$ cat src/rtl/mmu_seq_pkg.sv
// mmu_seq_pkg
// Shared definitions for the N x N matrix-multiply sequencer:
//   - state_t    : top-level sequencer states (IDLE, LOAD, COMPUTE, DRAIN)
//   - BYTE_W     : width of one host byte
//   - clog2_w    : ceil(log2(value)), used for address/counter widths
//   - clog2_min1 : same, but never below 1 (for indices that may need 0 bits)
package mmu_seq_pkg;

    localparam int BYTE_W = 8;

    typedef enum logic [1:0] {
        IDLE    = 2'd0,
        LOAD    = 2'd1,
        COMPUTE = 2'd2,
        DRAIN   = 2'd3
    } state_t;

    function automatic int clog2_w(input int value);
        return $clog2(value);
    endfunction

    function automatic int clog2_min1(input int value);
        return (value <= 2) ? 1 : $clog2(value);
    endfunction

endpackage

$ cat src/rtl/result_serializer.sv
// result_serializer
// Captures the array results on a one-cycle snapshot strobe and streams them
// to the host one byte at a time with valid/ready handshaking.
// Results are sent row-major; each result is sent most significant byte first.
//
// Optional build macro: MMU_SEQ_OUT_SAT_EN
//   When defined, each result is clamped to signed 8 bits and only one byte
//   per result is sent.
//
// Ports:
//   clk, rst_n  : clock, asynchronous active-low reset
//   snap        : capture c_flat and begin streaming (one-cycle strobe)
//   c_flat      : N*N results of ACC_W bits, row-major, c(0,0) in the LSBs
//   out_ready   : host accepts the current byte
//   out_data    : current byte (zero when nothing is being streamed)
//   out_valid   : a byte is being presented
//   out_last    : the presented byte is the final one of the set
module result_serializer
    import mmu_seq_pkg::*;
#(
    parameter int N     = 2,
    parameter int ACC_W = 16
) (
    input  logic                   clk,
    input  logic                   rst_n,
    input  logic                   snap,
    input  logic [N*N*ACC_W-1:0]   c_flat,
    input  logic                   out_ready,
    output logic [BYTE_W-1:0]      out_data,
    output logic                   out_valid,
    output logic                   out_last
);

    localparam int NB = ACC_W / BYTE_W;
`ifdef MMU_SEQ_OUT_SAT_EN
    localparam int BYTES_PER_RES = 1;
`else
    localparam int BYTES_PER_RES = NB;
`endif
    localparam int NBYTES = N * N * BYTES_PER_RES;
    localparam int CW     = clog2_w(N * N * NB);
    localparam logic [CW-1:0] CNT_LAST = CW'(NBYTES - 1);

    logic [N*N*ACC_W-1:0] snap_q, snap_d;
    logic [CW-1:0]        cnt_q, cnt_d;
    logic                 valid_q, valid_d;
    logic [BYTE_W-1:0]    byte_arr [NBYTES];
    logic [BYTE_W-1:0]    byte_sel;

    // Lay the snapshot out as a flat list of bytes in transmission order so
    // the byte counter can index it directly.
    for (genvar r = 0; r < N * N; r++) begin : g_res
        logic [ACC_W-1:0] res;
        assign res = snap_q[r*ACC_W +: ACC_W];
`ifdef MMU_SEQ_OUT_SAT_EN
        // A result fits in signed 8 bits exactly when every bit from bit 7
        // upward is a copy of the sign.
        logic in_range;
        assign in_range = (res[ACC_W-1:BYTE_W-1] == '0) ||
                          (res[ACC_W-1:BYTE_W-1] == '1);
        assign byte_arr[r] = in_range      ? res[BYTE_W-1:0] :
                             res[ACC_W-1]  ? 8'h80 : 8'h7F;
`else
        for (genvar b = 0; b < NB; b++) begin : g_byte
            assign byte_arr[r*NB + b] = res[(NB-1-b)*BYTE_W +: BYTE_W];
        end
`endif
    end

    always_comb begin
        byte_sel = '0;
        for (int i = 0; i < NBYTES; i++) begin
            if (cnt_q == CW'(i)) begin
                byte_sel = byte_arr[i];
            end
        end
    end

    // A new snapshot always restarts the stream; otherwise advance on each
    // accepted byte and stop after the last one.
    always_comb begin
        snap_d  = snap_q;
        cnt_d   = cnt_q;
        valid_d = valid_q;
        if (snap) begin
            snap_d  = c_flat;
            cnt_d   = '0;
            valid_d = 1'b1;
        end else if (valid_q && out_ready) begin
            if (cnt_q == CNT_LAST) begin
                cnt_d   = '0;
                valid_d = 1'b0;
            end else begin
                cnt_d = cnt_q + CW'(1);
            end
        end
    end

    always_ff @(posedge clk or negedge rst_n) begin
        if (!rst_n) begin
            snap_q  <= '0;
            cnt_q   <= '0;
            valid_q <= 1'b0;
        end else begin
            snap_q  <= snap_d;
            cnt_q   <= cnt_d;
            valid_q <= valid_d;
        end
    end

    assign out_valid = valid_q;
    assign out_last  = valid_q && (cnt_q == CNT_LAST);
    assign out_data  = valid_q ? byte_sel : '0;

endmodule

$ cat src/rtl/mmu_sequencer.sv
// mmu_sequencer
// Start/done driven sequencer for an N x N systolic matrix multiply.
// Phases: host byte load into operand memory, skewed operand feed into the
// array, then byte-serial drain of the results with valid/ready backpressure.
//
// Optional build macro: MMU_SEQ_OUT_SAT_EN (saturated one-byte-per-result
// drain, handled inside result_serializer).
//
// Ports:
//   clk, rst_n     : clock, asynchronous active-low reset
//   start          : begin an operation (only acted on in IDLE)
//   transpose      : B-operand transpose request, captured with start
//   load_valid     : host byte present on the memory write path
//   load_ready     : high for the whole LOAD phase
//   mem_addr       : operand memory write address
//   clear          : PE accumulator clear (first compute step)
//   feed_en        : per-lane feed enable, [N-1:0] A rows, [2N-1:N] B columns
//   feed_idx       : per-lane k index, lane i in bits [i*KW +: KW]
//   transpose_out  : captured transpose flag
//   c_flat         : array results, row-major, c(0,0) in the LSBs
//   out_data/out_valid/out_ready/out_last : result byte stream
//   busy           : sequencer not idle
//   done           : one-cycle pulse after the final byte is accepted
module mmu_sequencer
    import mmu_seq_pkg::*;
#(
    parameter int N     = 2,
    parameter int ACC_W = 16
) (
    input  logic                              clk,
    input  logic                              rst_n,
    input  logic                              start,
    input  logic                              transpose,
    input  logic                              load_valid,
    output logic                              load_ready,
    output logic [clog2_w(2*N*N)-1:0]         mem_addr,
    output logic                              clear,
    output logic [2*N-1:0]                    feed_en,
    output logic [2*N*clog2_min1(N)-1:0]      feed_idx,
    output logic                              transpose_out,
    input  logic [N*N*ACC_W-1:0]              c_flat,
    output logic [BYTE_W-1:0]                 out_data,
    output logic                              out_valid,
    input  logic                              out_ready,
    output logic                              out_last,
    output logic                              busy,
    output logic                              done
);

    localparam int AW = clog2_w(2 * N * N);
    localparam int TW = clog2_w(3 * N);
    localparam int KW = clog2_min1(N);
    localparam logic [AW-1:0] ADDR_LAST = AW'(2 * N * N - 1);
    localparam logic [TW-1:0] T_LAST    = TW'(3 * N - 3);

    state_t         state_q, state_d;
    logic [AW-1:0]  mem_addr_q, mem_addr_d;
    logic [TW-1:0]  t_q, t_d;
    logic           transpose_q, transpose_d;
    logic           done_q, done_d;
    logic           snap;
    logic           last_xfer;

    assign last_xfer = out_valid && out_ready && out_last;

    // Phase sequencing. The snapshot strobe fires on the final compute step
    // so the array is free to be reused while the results drain.
    always_comb begin
        state_d     = state_q;
        mem_addr_d  = mem_addr_q;
        t_d         = t_q;
        transpose_d = transpose_q;
        done_d      = 1'b0;
        snap        = 1'b0;
        case (state_q)
            IDLE: begin
                if (start) begin
                    state_d     = LOAD;
                    transpose_d = transpose;
                end
            end
            LOAD: begin
                if (load_valid) begin
                    if (mem_addr_q == ADDR_LAST) begin
                        mem_addr_d = '0;
                        state_d    = COMPUTE;
                    end else begin
                        mem_addr_d = mem_addr_q + AW'(1);
                    end
                end
            end
            COMPUTE: begin
                if (t_q == T_LAST) begin
                    t_d     = '0;
                    state_d = DRAIN;
                    snap    = 1'b1;
                end else begin
                    t_d = t_q + TW'(1);
                end
            end
            DRAIN: begin
                if (last_xfer) begin
                    state_d = IDLE;
                    done_d  = 1'b1;
                end
            end
            default: state_d = IDLE;
        endcase
    end

    always_ff @(posedge clk or negedge rst_n) begin
        if (!rst_n) begin
            state_q     <= IDLE;
            mem_addr_q  <= '0;
            t_q         <= '0;
            transpose_q <= 1'b0;
            done_q      <= 1'b0;
        end else begin
            state_q     <= state_d;
            mem_addr_q  <= mem_addr_d;
            t_q         <= t_d;
            transpose_q <= transpose_d;
            done_q      <= done_d;
        end
    end

    // Skewed feed: lane i starts i steps late, so at step t it supplies
    // element k = t - i while that index is inside 0..N-1. A row i and
    // B column i share the same schedule.
    always_comb begin
        int k;
        k        = 0;
        feed_en  = '0;
        feed_idx = '0;
        clear    = 1'b0;
        if (state_q == COMPUTE) begin
            clear = (t_q == '0);
            for (int i = 0; i < N; i++) begin
                k = int'(t_q) - i;
                if ((k >= 0) && (k < N)) begin
                    feed_en[i]                    = 1'b1;
                    feed_en[N+i]                  = 1'b1;
                    feed_idx[i*KW +: KW]          = KW'(k);
                    feed_idx[(N+i)*KW +: KW]      = KW'(k);
                end
            end
        end
    end

    result_serializer #(
        .N     (N),
        .ACC_W (ACC_W)
    ) u_serializer (
        .clk       (clk),
        .rst_n     (rst_n),
        .snap      (snap),
        .c_flat    (c_flat),
        .out_ready (out_ready),
        .out_data  (out_data),
        .out_valid (out_valid),
        .out_last  (out_last)
    );

    assign load_ready    = (state_q == LOAD);
    assign busy          = (state_q != IDLE);
    assign mem_addr      = mem_addr_q;
    assign transpose_out = transpose_q;
    assign done          = done_q;

endmodule

$ cat config.mk
export PLATFORM = asap7
export DESIGN_NAME = mmu_sequencer
export DESIGN_NICKNAME = d
export VERILOG_FILES = /design/src/rtl/mmu_seq_pkg.sv /design/src/rtl/result_serializer.sv /design/src/rtl/mmu_sequencer.sv
export SDC_FILE = /design/constraint.sdc
export NUM_CORES = 1
export LEC_CHECK = 0
export BUFFER_PORTS_ARGS = -buffer_cell BUFx2_ASAP7_75t_R
export CAP_MARGIN = 10
export CORE_MARGIN = 1
export CORE_UTILIZATION = 40
export CORNER = TC
export DETAILED_ROUTE_END_ITERATION = 16
export PLACE_DENSITY_LB_ADDON = 0.05
export SKIP_CTS_REPAIR_TIMING = 1
export SYNTH_ARGS = -nofsm -noshare
export SYNTH_HDL_FRONTEND = slang
export SYNTH_SLANG_ARGS = --single-unit
$ cat constraint.sdc
# times in ps, capacitances in fF
create_clock -name clk -period 660 [get_ports clk]
set_clock_uncertainty 15 [all_clocks]
set_input_delay 66 -clock clk [delete_from_list [all_inputs] [get_ports clk]]
set_output_delay 66 -clock clk [all_outputs]
set_load 5 [all_outputs]
Yosys cells after proc, flatten, opt, wreduce, memory -nomap -nowiden
Index checks and enable logic that the tools add are counted.
{ "classes": {"add_sub_neg": 4, "multipliers": 0, "div": 0, "magnitude_cmp": 4, "eq_ne": 17, "shifts": 0, "muxes": 34, "n_bitwise": 0, "n_reduce_logical": 15} }
{ "op_table": {"columns": ["cell", "n"], "rows": [
  ["two-way mux 8 bit", 9],
  ["== test 3 bit (second input constant)", 5],
  ["two-way mux 3 bit", 5],
  ["two-way mux 1 bit", 12],
  ["two-way mux 2 bit", 5],
  ["adder 3 x 1 -> 3 bit (second input constant)", 3],
  ["== test 3 x 2 -> 1 bit (second input constant)", 3],
  ["two-way mux 4 bit", 2],
  ["!= test 2 bit (second input constant)", 4],
  ["case mux 2 bit (4 select lines)", 1],
  ["logical NOT 3 bit", 2],
  ["AND reduction 2 bit", 3],
  ["nonzero test 2 bit", 3],
  ["logical AND 1 bit", 5],
  ["AND reduction 5 bit", 1],
  ["== test 2 bit (second input constant)", 2],
  [">= comparator 4 x 1 -> 1 bit (second input constant)", 1],
  ["less-than comparator 4 x 3 -> 1 bit (second input constant)", 1],
  ["subtractor 3 x 1 -> 4 bit (second input constant)", 1],
  ["== test 3 x 1 -> 1 bit (second input constant)", 1],
  [">= comparator 3 x 1 -> 1 bit (second input constant)", 1],
  ["less-than comparator 3 x 2 -> 1 bit (second input constant)", 1],
  ["== test 2 x 1 -> 1 bit (second input constant)", 1],
  ["logical NOT 2 bit", 1],
  ["!= test 2 x 1 -> 1 bit (second input constant)", 1]
]} }
{ "word_totals": {"register_bits": 78, "latchBits": 0, "mem_bits_rw": 0, "rom_bits": 0, "in_bits": 70, "out_inout_bits": 26, "wordCells": 82, "n_memories": 0} }

Depth between registers and ports, before layout
Gate-level depths: netlist (run 1).
{ "logic_depth": {"ltp_word": 10, "depth_mapped": 7, "ltp_nobuf": 4} }

By module
A second synthesis (run 1) with hierarchy kept.
{ "unflattened": {"cells_unflattened": 406, "area_unflattened_um2": 58.116} }
{ "modules_own_cells": {"columns": ["module", "n_inst", "cells_per_inst", "area_each_um2", "seq_area_each_um2"], "rows": [
  ["result_serializer", 1, 346, 49.995, 25.777],
  ["mmu_sequencer", 1, 60, 8.121, 3.791]
]} }

Worst setup path before layout (run 1)
No wires, ideal clock.
{ "synth_timing": {"path_kind": "reg2out", "startpoint": "reg state_q[1]", "endpoint": "out feed_idx[2]", "arrival_ps": 245.7, "t_required_ps": 579.0, "setup_slack_ps": 333.3, "path_stages_with_launch": 7, "path_buffers": 2, "cell_sequence": "DFFASRHQNx1 BUFx6f INVx2 AND2x2 AND3x1 AND2x2 BUFx2"} }
{ "synth_via": {"elab_chain_len": 2} }
{ "synth_lines": {"columns": ["item", "line", "source"], "rows": [
  ["start: declaration", "mmu_sequencer.sv:56", "state_t state_q, state_d;"],
  ["start signal: assignment", "mmu_sequencer.sv:119", "state_q <= state_d;"],
  ["== test 2 bit", "mmu_sequencer.sv:136", "if (state_q == COMPUTE) begin"],
  ["two-way mux 4 bit", "mmu_sequencer.sv:136", null],
  ["end: declaration", "mmu_sequencer.sv:39", "output logic [2*N*clog2_min1(N)-1:0] feed_idx,"]
]} }
Every way passes these cells.

Final worst setup path (run 1)
{ "layout_timing": {"startpoint": "reg u_serializer.cnt_q[2]", "endpoint": "out out_data[2]"} }
{ "layout_via": {"elab_chain_len": 10, "elab_cells_between_ends": 17, "classes_between": "eq/ne: 7; mux: 9; reduce/logical: 1"} }
{ "layout_lines": {"columns": ["item", "line", "source"], "rows": [
  ["start: declaration", "result_serializer.sv:45", "logic [CW-1:0] cnt_q, cnt_d;"],
  ["start signal: assignment", "result_serializer.sv:106", "cnt_q <= cnt_d;"],
  ["logical NOT 3 bit", "result_serializer.sv:73", "if (cnt_q == CW'(i)) begin"],
  ["two-way mux 8 bit (7 in series)", "result_serializer.sv:73", null],
  ["two-way mux 8 bit (*)", "result_serializer.sv:73", null],
  ["two-way mux 8 bit (*)", "result_serializer.sv:113", "assign out_data = valid_q ? byte_sel : '0;"],
  ["end: declaration", "mmu_sequencer.sv:42", "output logic [BYTE_W-1:0] out_data,"]
]} }
Mark *: on every way between the ends. The rest lies on a longest branch, timed or not.

==> results of run 1 <==
==> path summary, 6_finish.rpt <==
path                                        start                 endpoint  cells after the start
hold / removal                         c_flat[30]  u_serializer.snap_q[30]                      2
setup reg to reg                       state_q[1]  u_serializer.snap_q[58]                      5
setup / recovery            u_serializer.cnt_q[2]              out_data[2]                      5
max in group asynchronous                   rst_n  u_serializer.snap_q[12]                      2
hold reg to reg            u_serializer.snap_q[5]   u_serializer.snap_q[5]                      2
min in group asynchronous                   rst_n              mem_addr[1]                      1
==> through the flow <==
stage / worst slack, ps / total power (W) / hold slack, ps
after floorplan: 333.3 / 0.0005838 / 29.84
after global placement: 246.3 / 0.0006321 / 54.24
after detailed placement: 233.4 / 0.0006344 / 54.35
after CTS: 175.8 / 0.0007369 / 1.993
after global routing: 157.4 / 0.0007640 / 0.1529
final: 178.4 / 0.0007336 / 5.845
==> worst max-delay path, delay by kind of cell (launching register included) <==
kind / cells / cell delay [ps]
buffers and inverters: 2 / 64
flip-flops: 1 / 141
AO/OA/AOI/OAI: 2 / 67
AND/OR/NAND/NOR: 1 / 62
==> synth_stat cells (all sizes together), types with 3 or more instances <==
master | number | area, um2
NOR2 | 41 | 3.645
INV | 48 | 2.114
DFFASRHQN | 78 | 29.57
OA31 | 8 | 1.750
OR3 | 5 | 0.4374
OAI22 | 6 | 0.8748
OAI21 | 3 | 0.3499
AND3 | 7 | 0.6124
AOI21 | 9 | 1.050
AO32 | 17 | 1.983
BUF | 31 | 3.149
XNOR2 | 3 | 0.4811
OA21 | 10 | 1.021
OR4 | 3 | 0.3062
AND2 | 49 | 4.287
AO21 | 77 | 7.028
NAND2 | 4 | 0.3499
==> final cells by class <==
| type | count | area [um2] | area share [%] |
|---|---|---|---|
| flip-flops and latches | 78 | 29.57 | 40.68 |
| clock inverters | 1 | 0.07290 | 0.1003 |
| well taps | 88 | 2.566 | 3.531 |
| clock buffers | 15 | 1.954 | 2.688 |
| tie cells | 78 | 3.412 | 4.694 |
| multi-input cells | 248 | 24.92 | 34.28 |
| inverters | 48 | 2.114 | 2.909 |
| repair buffers | 110 | 8.077 | 11.11 |
==> cells by family (layout without fill, tap and decap cells) <==
logic type	after synthesis	in the layout
and+or+nand+nor	113	113
DFF	78	78
buffers and inverters	79	174
xor gates and xnor gates	5	5
other	1	78
AOI/OAI and AO/OA	130	130
==> state kept, by name, summed over array words and instances (netlist names) <==
name	cells
u_serializer.out_valid	1
done	1
u_serializer.snap_q	64
u_serializer.cnt_q	3
t_q	3
mem_addr	3
state_q	2
transpose_out	1
==> per-layer routing <==
layer	GRT usage [%]	part of all wire [%]	up-vias
M3	15.07	46	249
M1	-	-	1600
M5	3.577	5.6	0
M6	0	0	0
M7	0	0	-
M4	2.907	9.3	65
M2	18.85	39	2281
==> report_power, final <==
group	leakage (nW)	internal (W)	switching [W]	total, W
combinational	32.9	0.000174	0.000175	0.000349
clock	2.62	0.0000556	0.0000480	0.000104
sequential	13.0	0.000218	0.0000628	0.000281
==> placed cells by master, fill, tap and decap left out, types with 4 or more instances in the layout <==
| cell | n |
|---|---|
| NAND2x1 | 4 |
| AND3x1 | 7 |
| BUFx3 | 4 |
| NOR2x1 | 40 |
| BUFx2 | 107 |
| AO21x2 | 20 |
| OA21x2 | 10 |
| AOI21x1 | 9 |
| BUFx4 | 9 |
| AND2x2 | 49 |
| OAI22x1 | 6 |
| OA31x2 | 8 |
| INVx1 | 47 |
| TIEHIx1 | 78 |
| OR3x1 | 5 |
| DFFASRHQNx1 | 78 |
| AO21x1 | 57 |
| AO32x1 | 17 |
==> impl_metrics.yaml, run 1 <==
status:
  outcome: "complete, no violations"
cells_and_area:
  area_growth_pct: 21.55
  stdcell_count: 666
  fin_util_pct: 50.35
  antenna_cells: 0
  nNetsFinal: 643
  fill_cells: 812
  drive_gt1_share_pct: 38.41
  design_area_um2: 72.68
logic_synthesis:
  synth_comb_area_leader: "compound AO/OA/AOI/OAI gates"
  synth_ff_type: "DFFASRHQNx1"
  synth_compound_area_share_pct: 23.51
  avgSynthCellArea_um2: 0.1473
  ys_warn_count: 1
  ys_seq_area_share_pct: 49.45
  yosys.cell_types.count: 30
  synth_fa_ha_area_share_pct: 0
  synth-seq-cells: 78
  synthXorXnorAreaFrac_pct: 1.341
  synth_area_um2: 59.79
  yosys.area_share.simple_pct: 16.83
  synth-async-reset-ratio_pct: 100.0
  synthCells: 406
global_route:
  first_global_vias: 4014
  grt_pass1_wl_um: 2026
  overflow: 0
  grt_max_degree: 67
  grt_usage_pct: 8.175
clocking:
  clk_latency_ps: 65
  cts_tree: "built"
  clk_pin_slew_worst_paths_ps: 23
  root_buffer: "BUFx4"
  cts_max_level: 3
  cts_max_path_buffers: 2
  numCtsBuffers: 9
  clock-sinks: 78
detailed_routing:
  vias_per_cell: 6.299
  vias: 4195
  m2_length_um: 495
  drc_errors: 0
  routed_wirelength_um: 1275
  dr_wl_m3_um: 589
  drt_first_pass_iters: 4
  post_drt_wl_per_cell_um: 1.914
  final_antenna_net_count: 0
  initialDrtViolationCount: 97
  dr_wl_m4_um: 118
worst_setup_path:
  start_kind: "register"
  worstPathArrival_ps: 401
  worst_ep_required_time_ps: 579
  reg2reg_setup_slack_ps: 236
  crit_fanout: 24
  worstSetupEndpointType: "primary output"
  worst_path_max_delay_cell: "DFFASRHQNx1"
  cpPeakStageDelay_ps: 141
  worstPathCellList: "INVx1 > OR3x1 > OAI22x1 > OA31x2 > BUFx2"
  path_class: "register to primary output"
sta:
  setup-violations-final: 0
  fmax_mhz: 2076
  hold_viol: 0
  finalSetupTns_ps: 0
  worstMarginPinSlew_ps: 264.1
  worst_slew_margin_rel_pct: 17.48
  fin_crit_sh_pct: 72.97
  drv_slew: 0
  period_needed_ps: 481.6
  rsz0062_at_grt: "false"
pwr:
  ir_drop_mv: 2.036
  leakagePower_nw: 48.54
  power_density_nw_per_um2: 10090
placed_design:
  io_buffers: 95
  gp_congestion: 0.5500
  postPlaceCellArea_um2: 69.85
  placedCellCount: 639
  post-dp-hpwl_um: 926.7
floorplan:
  start_util_pct: 41.42
  die_area_um2: 202.4
  io_pins: 96
  coreArea_um2: 144.3
  fp-row-count: 44
  die_h_um: 14.23
  fp.dieW_um: 14.23
hold_path:
  hold_path.class: "input port to register"
job:
  timing.max_cap.violations: 0
(Power assumes the default switching activity.)
==> run 2: changes to the inputs <==
--- a/config.mk
+++ b/config.mk
@@ -5,6 +5,7 @@
 export SDC_FILE = /design/constraint.sdc
 export NUM_CORES = 1
 export LEC_CHECK = 0
+export ABC_AREA = 1
 export BUFFER_PORTS_ARGS = -buffer_cell BUFx2_ASAP7_75t_R
 export CAP_MARGIN = 10
 export CORE_MARGIN = 1
==> constraint.sdc (replaced) <==
# times in ps, capacitances in fF
create_clock -name clk -period 410 [get_ports clk]
set_clock_uncertainty 15 [all_clocks]
set_input_delay 41 -clock clk [delete_from_list [all_inputs] [get_ports clk]]
set_output_delay 41 -clock clk [all_outputs]
set_load 5 [all_outputs]
==> impl_metrics.yaml, run 2 <==
pwr:
  ir_drop_mv: 1.741
  leakagePower_nw: 71.97
  power_density_nw_per_um2: 3628
clocking:
  cts_max_level: 3
  root_buffer: "BUFx4"
  cts_max_path_buffers: 2
  cts_tree: "built"
  clock-sinks: 78
  clk_latency_ps: 64
  clk_pin_slew_worst_paths_ps: 26
  numCtsBuffers: 9
global_route:
  overflow: 0
  grt_max_degree: 75
  use_m2_pct: 17.38
  gr-usage-m3_pct: 15.36
  top_usage_layer: "M2"
  grt_usage_pct: 7.818
  gr-usage-m4_pct: 2.345
  grt_pass1_wl_um: 2077
  first_global_vias: 4271
worst_setup_path:
  crit_fanout: 20
  worstSetupEndpointType: "primary output"
  cp_top_family: "simple AND/OR/NAND/NOR gates"
  path_common_cell: "NAND2x1"
  start_kind: "register"
  worst_ep_required_time_ps: 354
  worstPathCellList: "BUFx3 > AND3x2 > NAND2x1 > NAND2x1 > NOR2x1 > AOI21x1 > BUFx2"
  cpPeakStageDelay_ps: 66
  crit_buf_inv: 2
  path_class: "register to primary output"
  worst_path_max_delay_cell: "DFFASRHQNx1"
  worstPathArrival_ps: 338
  reg2reg_setup_slack_ps: 36
logic_synthesis:
  ys_warn_count: 1
  synth-seq-cells: 78
  synth_ff_type: "DFFASRHQNx1"
  ys_seq_area_share_pct: 46.34
  synth_area_um2: 63.80
  synth_top_area_cell: "DFFASRHQNx1"
  synthCells: 464
  yosysMostFrequentCell: "DFFASRHQNx1"
  synth-async-reset-ratio_pct: 100.0
  synth_top_area_share_pct: 46.34
  avgSynthCellArea_um2: 0.1375
  synth_common_cells: "DFFASRHQNx1 (78), INVx1 (71), AND2x2 (60), AO21x1 (57), NAND2x1 (46)"
  synth_area_leaders: "DFFASRHQNx1 (46%), AND2x2 (8.2%), AO21x1 (7.8%)"
  yosys.cell_types.count: 27
cells_and_area:
  area_growth_pct: 36.13
  antenna_cells: 0
  drive_gt1_share_pct: 45.37
  fill_cells: 913
  largest_reg_flops: 64
  nNetsFinal: 832
  regMostFlops: "u_serializer.snap_q"
  layout_common_cells: "BUFx2 (229), DFFASRHQNx1 (78), TIEHIx1 (78), INVx1 (70), AND2x2 (60)"
  fin_util_pct: 55.58
  final_common_cell: "BUFx2"
detailed_routing:
  post_drt_wl_per_cell_um: 1.579
  vias: 4825
  final_antenna_net_count: 0
  drt_first_pass_iters: 2
  drc_errors: 0
  routed_wirelength_um: 1356
  vias_per_cell: 5.617
  initialDrtViolationCount: 66
sta:
  fmax_mhz: 2538
  worstMarginPinSlew_ps: 180.4
  whs_ps: -2.938
  fin_crit_sh_pct: 96.11
  setup-violations-final: 0
  finalSetupTns_ps: 0
  period_needed_ps: 394.1
  worst_slew_margin_rel_pct: 43.61
  fin_ws_ps: 15.95
  drv_slew: 0
  hold_viol: 1
placed_design:
  place_ws_ps: 66.05
  post-dp-hpwl_um: 967.1
  gp_congestion: 0.5608
  io_buffers: 95
floorplan:
  start_util_pct: 40.83
  die_area_um2: 214.0
  fp.dieW_um: 14.63
  io_pins: 96
  die_h_um: 14.63
  fp-row-count: 46
  coreArea_um2: 156.3
job:
  timing.max_cap.violations: 0
status:
  violations: "negative hold slack"
  outcome: "finished, violations left"
hold_path:
  hold_path.class: "input port to asynchronous set/reset pin"
-- run 2: cell count changes after synthesis, sizes merged, moves of 11 or more --
cell	change
NOR2	-13
AO32	-17
NAND3	+24
INV	+25
AND3	+11
AND2	+11
NAND2	+43
-- run 2: cell type report --
class	count	area (um2)	area share [%]
clock buffer	12	1.371	1.578
multi-input combinational	284	28.49	32.80
sequential	78	29.57	34.04
tie	78	3.412	3.928
timing repair buffer	238	17.73	20.41
clock inverter	4	0.3499	0.4029
inverter	73	3.251	3.743
tap	92	2.683	3.089
-- run 2: cells by family (layout without fill, tap and decap cells) --
group                  after synthesis  count (layout)  synth area share (%)
AND/OR/NAND/NOR                    181             181                 27.79
flip-flops                          78              78                 46.34
buffers and inverters              101             327                 9.164
XOR/XNOR                             2               2                0.5027
AO/OA/AOI/OAI                      101             101                 16.13
other                                1              78               0.06856
-- run 2: layer usage --
layer | up-vias | wire length, um | share of wire, %
M4 | 69 | 94 | 6.9
M6 | 0 | 0 | 0
M5 | 0 | 56 | 4.1
M1 | 1968 | - | -
M7 | - | 0 | 0
M2 | 2574 | 532 | 39
M3 | 214 | 672 | 50
-- run 2: worst paths after layout --
kind	start	to	cells past startpoint
setup / recovery	u_serializer.cnt_q[2]	out_data[1]	7
hold / removal	rst_n	u_serializer.snap_q[37]	2
setup reg to reg	state_q[1]	u_serializer.snap_q[21]	6
hold reg to reg	mem_addr[2]	mem_addr[2]	1
max in group asynchronous	rst_n	u_serializer.snap_q[18]	3
min in group clk	out_ready	u_serializer.cnt_q[0]	4
-- run 2: power breakdown --
part	internal (W)	switching, W	total, W
clock	0.0000650	0.0000828	0.000148
sequential	0.000123	0.000000129	0.000124
combinational	0.0000254	0.0000183	0.0000438
-- run 2: per-stage QoR --
stage	power, W	std cells	instance area (um2)	hold WS [ps]
floorplan	0.0001337	541	67.17	4.837
detailed placement	0.0001507	705	74.78	42.66
CTS	0.0002975	721	76.50	-24.71
global placement	0.0001508	705	74.78	42.18
global route	0.0003275	859	86.85	0.2580
finish	0.0003151	859	86.85	-2.938
==> run 3: changes to the inputs <==
--- a/config.mk
+++ b/config.mk
@@ -5,14 +5,13 @@
 export SDC_FILE = /design/constraint.sdc
 export NUM_CORES = 1
 export LEC_CHECK = 0
-export ABC_AREA = 1
 export BUFFER_PORTS_ARGS = -buffer_cell BUFx2_ASAP7_75t_R
 export CAP_MARGIN = 10
 export CORE_MARGIN = 1
 export CORE_UTILIZATION = 40
 export CORNER = TC
+export CTS_CLUSTER_SIZE = 14
 export DETAILED_ROUTE_END_ITERATION = 16
-export PLACE_DENSITY_LB_ADDON = 0.05
 export SKIP_CTS_REPAIR_TIMING = 1
 export SYNTH_ARGS = -nofsm -noshare
 export SYNTH_HDL_FRONTEND = slang
==> impl_metrics.yaml, run 3 (synthesized netlist as in run 1, its figures left out) <==
clocking:
  cts_max_path_buffers: 2
  clk_pin_slew_worst_paths_ps: 24
  clk_latency_ps: 64
  root_buffer: "BUFx4"
  cts_max_level: 3
  cts_tree: "built"
  numCtsBuffers: 9
  clock-sinks: 78
sta:
  worstMarginPinSlew_ps: 153.7
  worst_slew_margin_rel_pct: 51.98
  drv_slew: 0
  rsz0062_at_grt: "false"
  hold_viol: 0
  period_needed_ps: 383.9
  finalSetupTns_ps: 0
  fin_crit_sh_pct: 93.63
  setup-violations-final: 0
  fmax_mhz: 2605
placed_design:
  post-dp-hpwl_um: 948.7
  gp_congestion: 0.5627
  postPlaceCellArea_um2: 70.67
  io_buffers: 95
floorplan:
  start_util_pct: 41.42
  fp.dieW_um: 14.23
  fp-row-count: 44
  die_area_um2: 202.4
  io_pins: 96
  coreArea_um2: 144.3
  die_h_um: 14.23
detailed_routing:
  initialDrtViolationCount: 96
  post_drt_wl_per_cell_um: 1.681
  vias_per_cell: 5.937
  vias: 4542
  drc_errors: 0
  final_antenna_net_count: 0
  routed_wirelength_um: 1286
  drt_first_pass_iters: 2
cells_and_area:
  fill_cells: 793
  drive_gt1_share_pct: 47.42
  design_area_um2: 79.96
  nNetsFinal: 742
  largest_reg_flops: 64
  layout_common_cells: "BUFx2 (198), DFFASRHQNx1 (78), TIEHIx1 (78), AO21x1 (57), AND2x2 (49)"
  fin_util_pct: 55.39
  final_common_cell: "BUFx2"
  regMostFlops: "u_serializer.snap_q"
  antenna_cells: 0
  area_growth_pct: 33.72
worst_setup_path:
  crit_fanout: 16
  cp_top_family: "flip-flops"
  crit_buf_inv: 2
  cpPeakStageDelay_ps: 85
  path_class: "register to primary output"
  worstSetupEndpointType: "primary output"
  worst_path_max_delay_cell: "DFFASRHQNx1"
  worstPathCellList: "BUFx3 > AND2x2 > AO32x1 > OA31x2 > BUFx2"
  worstPathArrival_ps: 328
  worst_ep_required_time_ps: 354
  start_kind: "register"
  reg2reg_setup_slack_ps: 84
global_route:
  grt_usage_pct: 7.923
  first_global_vias: 4044
  grt_max_degree: 47
  grt_pass1_wl_um: 1973
  overflow: 0
pwr:
  power_density_nw_per_um2: 14890
  ir_drop_mv: 3.577
  leakagePower_nw: 55.93
job:
  timing.max_cap.violations: 0
status:
  outcome: "complete, no violations"
hold_path:
  hold_path.class: "input port to asynchronous set/reset pin"
## run 3: path summary, 6_finish.rpt
kind	depth (start not counted)	startpoint	to
max	5	u_serializer.cnt_q[2]	out_data[4]
min	2	rst_n	u_serializer.snap_q[12]
min in group clk	3	start	state_q[0]
max reg2reg	5	state_q[1]	u_serializer.snap_q[45]
max in group asynchronous	3	rst_n	u_serializer.snap_q[37]
min reg2reg	2	u_serializer.snap_q[10]	u_serializer.snap_q[10]
## run 3: area by class of cell
class                      count  area (um2)  area share (%)
clock buffer                  14       1.691           2.115
clock inverter                 2      0.1604          0.2006
inverter                      48       2.114           2.644
multi-input combinational    248       24.92           31.16
sequential                    78       29.57           36.98
tap                           88       2.566           3.209
tie                           78       3.412           4.267
timing repair buffer         209       15.53           19.42
## run 3: power breakdown
group          total, W  internal [W]  switching, W
registers      0.000433      0.000351     0.0000821
logic          0.000605      0.000299      0.000305
clock network  0.000152     0.0000763     0.0000761
## run 3: metal layers
metal	vias up	global-route usage (%)	share of wire, %	wire length (um)
M1	1798	-	-	-
M2	2420	18.62	38	495
M3	260	14.24	47	606
M4	64	2.566	9.9	127
M5	0	3.828	4.4	56
M6	0	0	0	0
M7	-	0	0	0
## run 3: metrics by stage
step | cells | total power (W) | hold WS (ps) | worst slack, ps
after floorplan | 483 | 0.0009398 | 4.837 | 108.3
after global placement | 647 | 0.001024 | 50.62 | 93.39
after detailed placement | 647 | 0.001028 | 51.03 | 88.28
after CTS | 663 | 0.001178 | -22.37 | 25.39
after global routing | 765 | 0.001235 | 0.1054 | 11.90
final | 765 | 0.001190 | 1.106 | 26.12
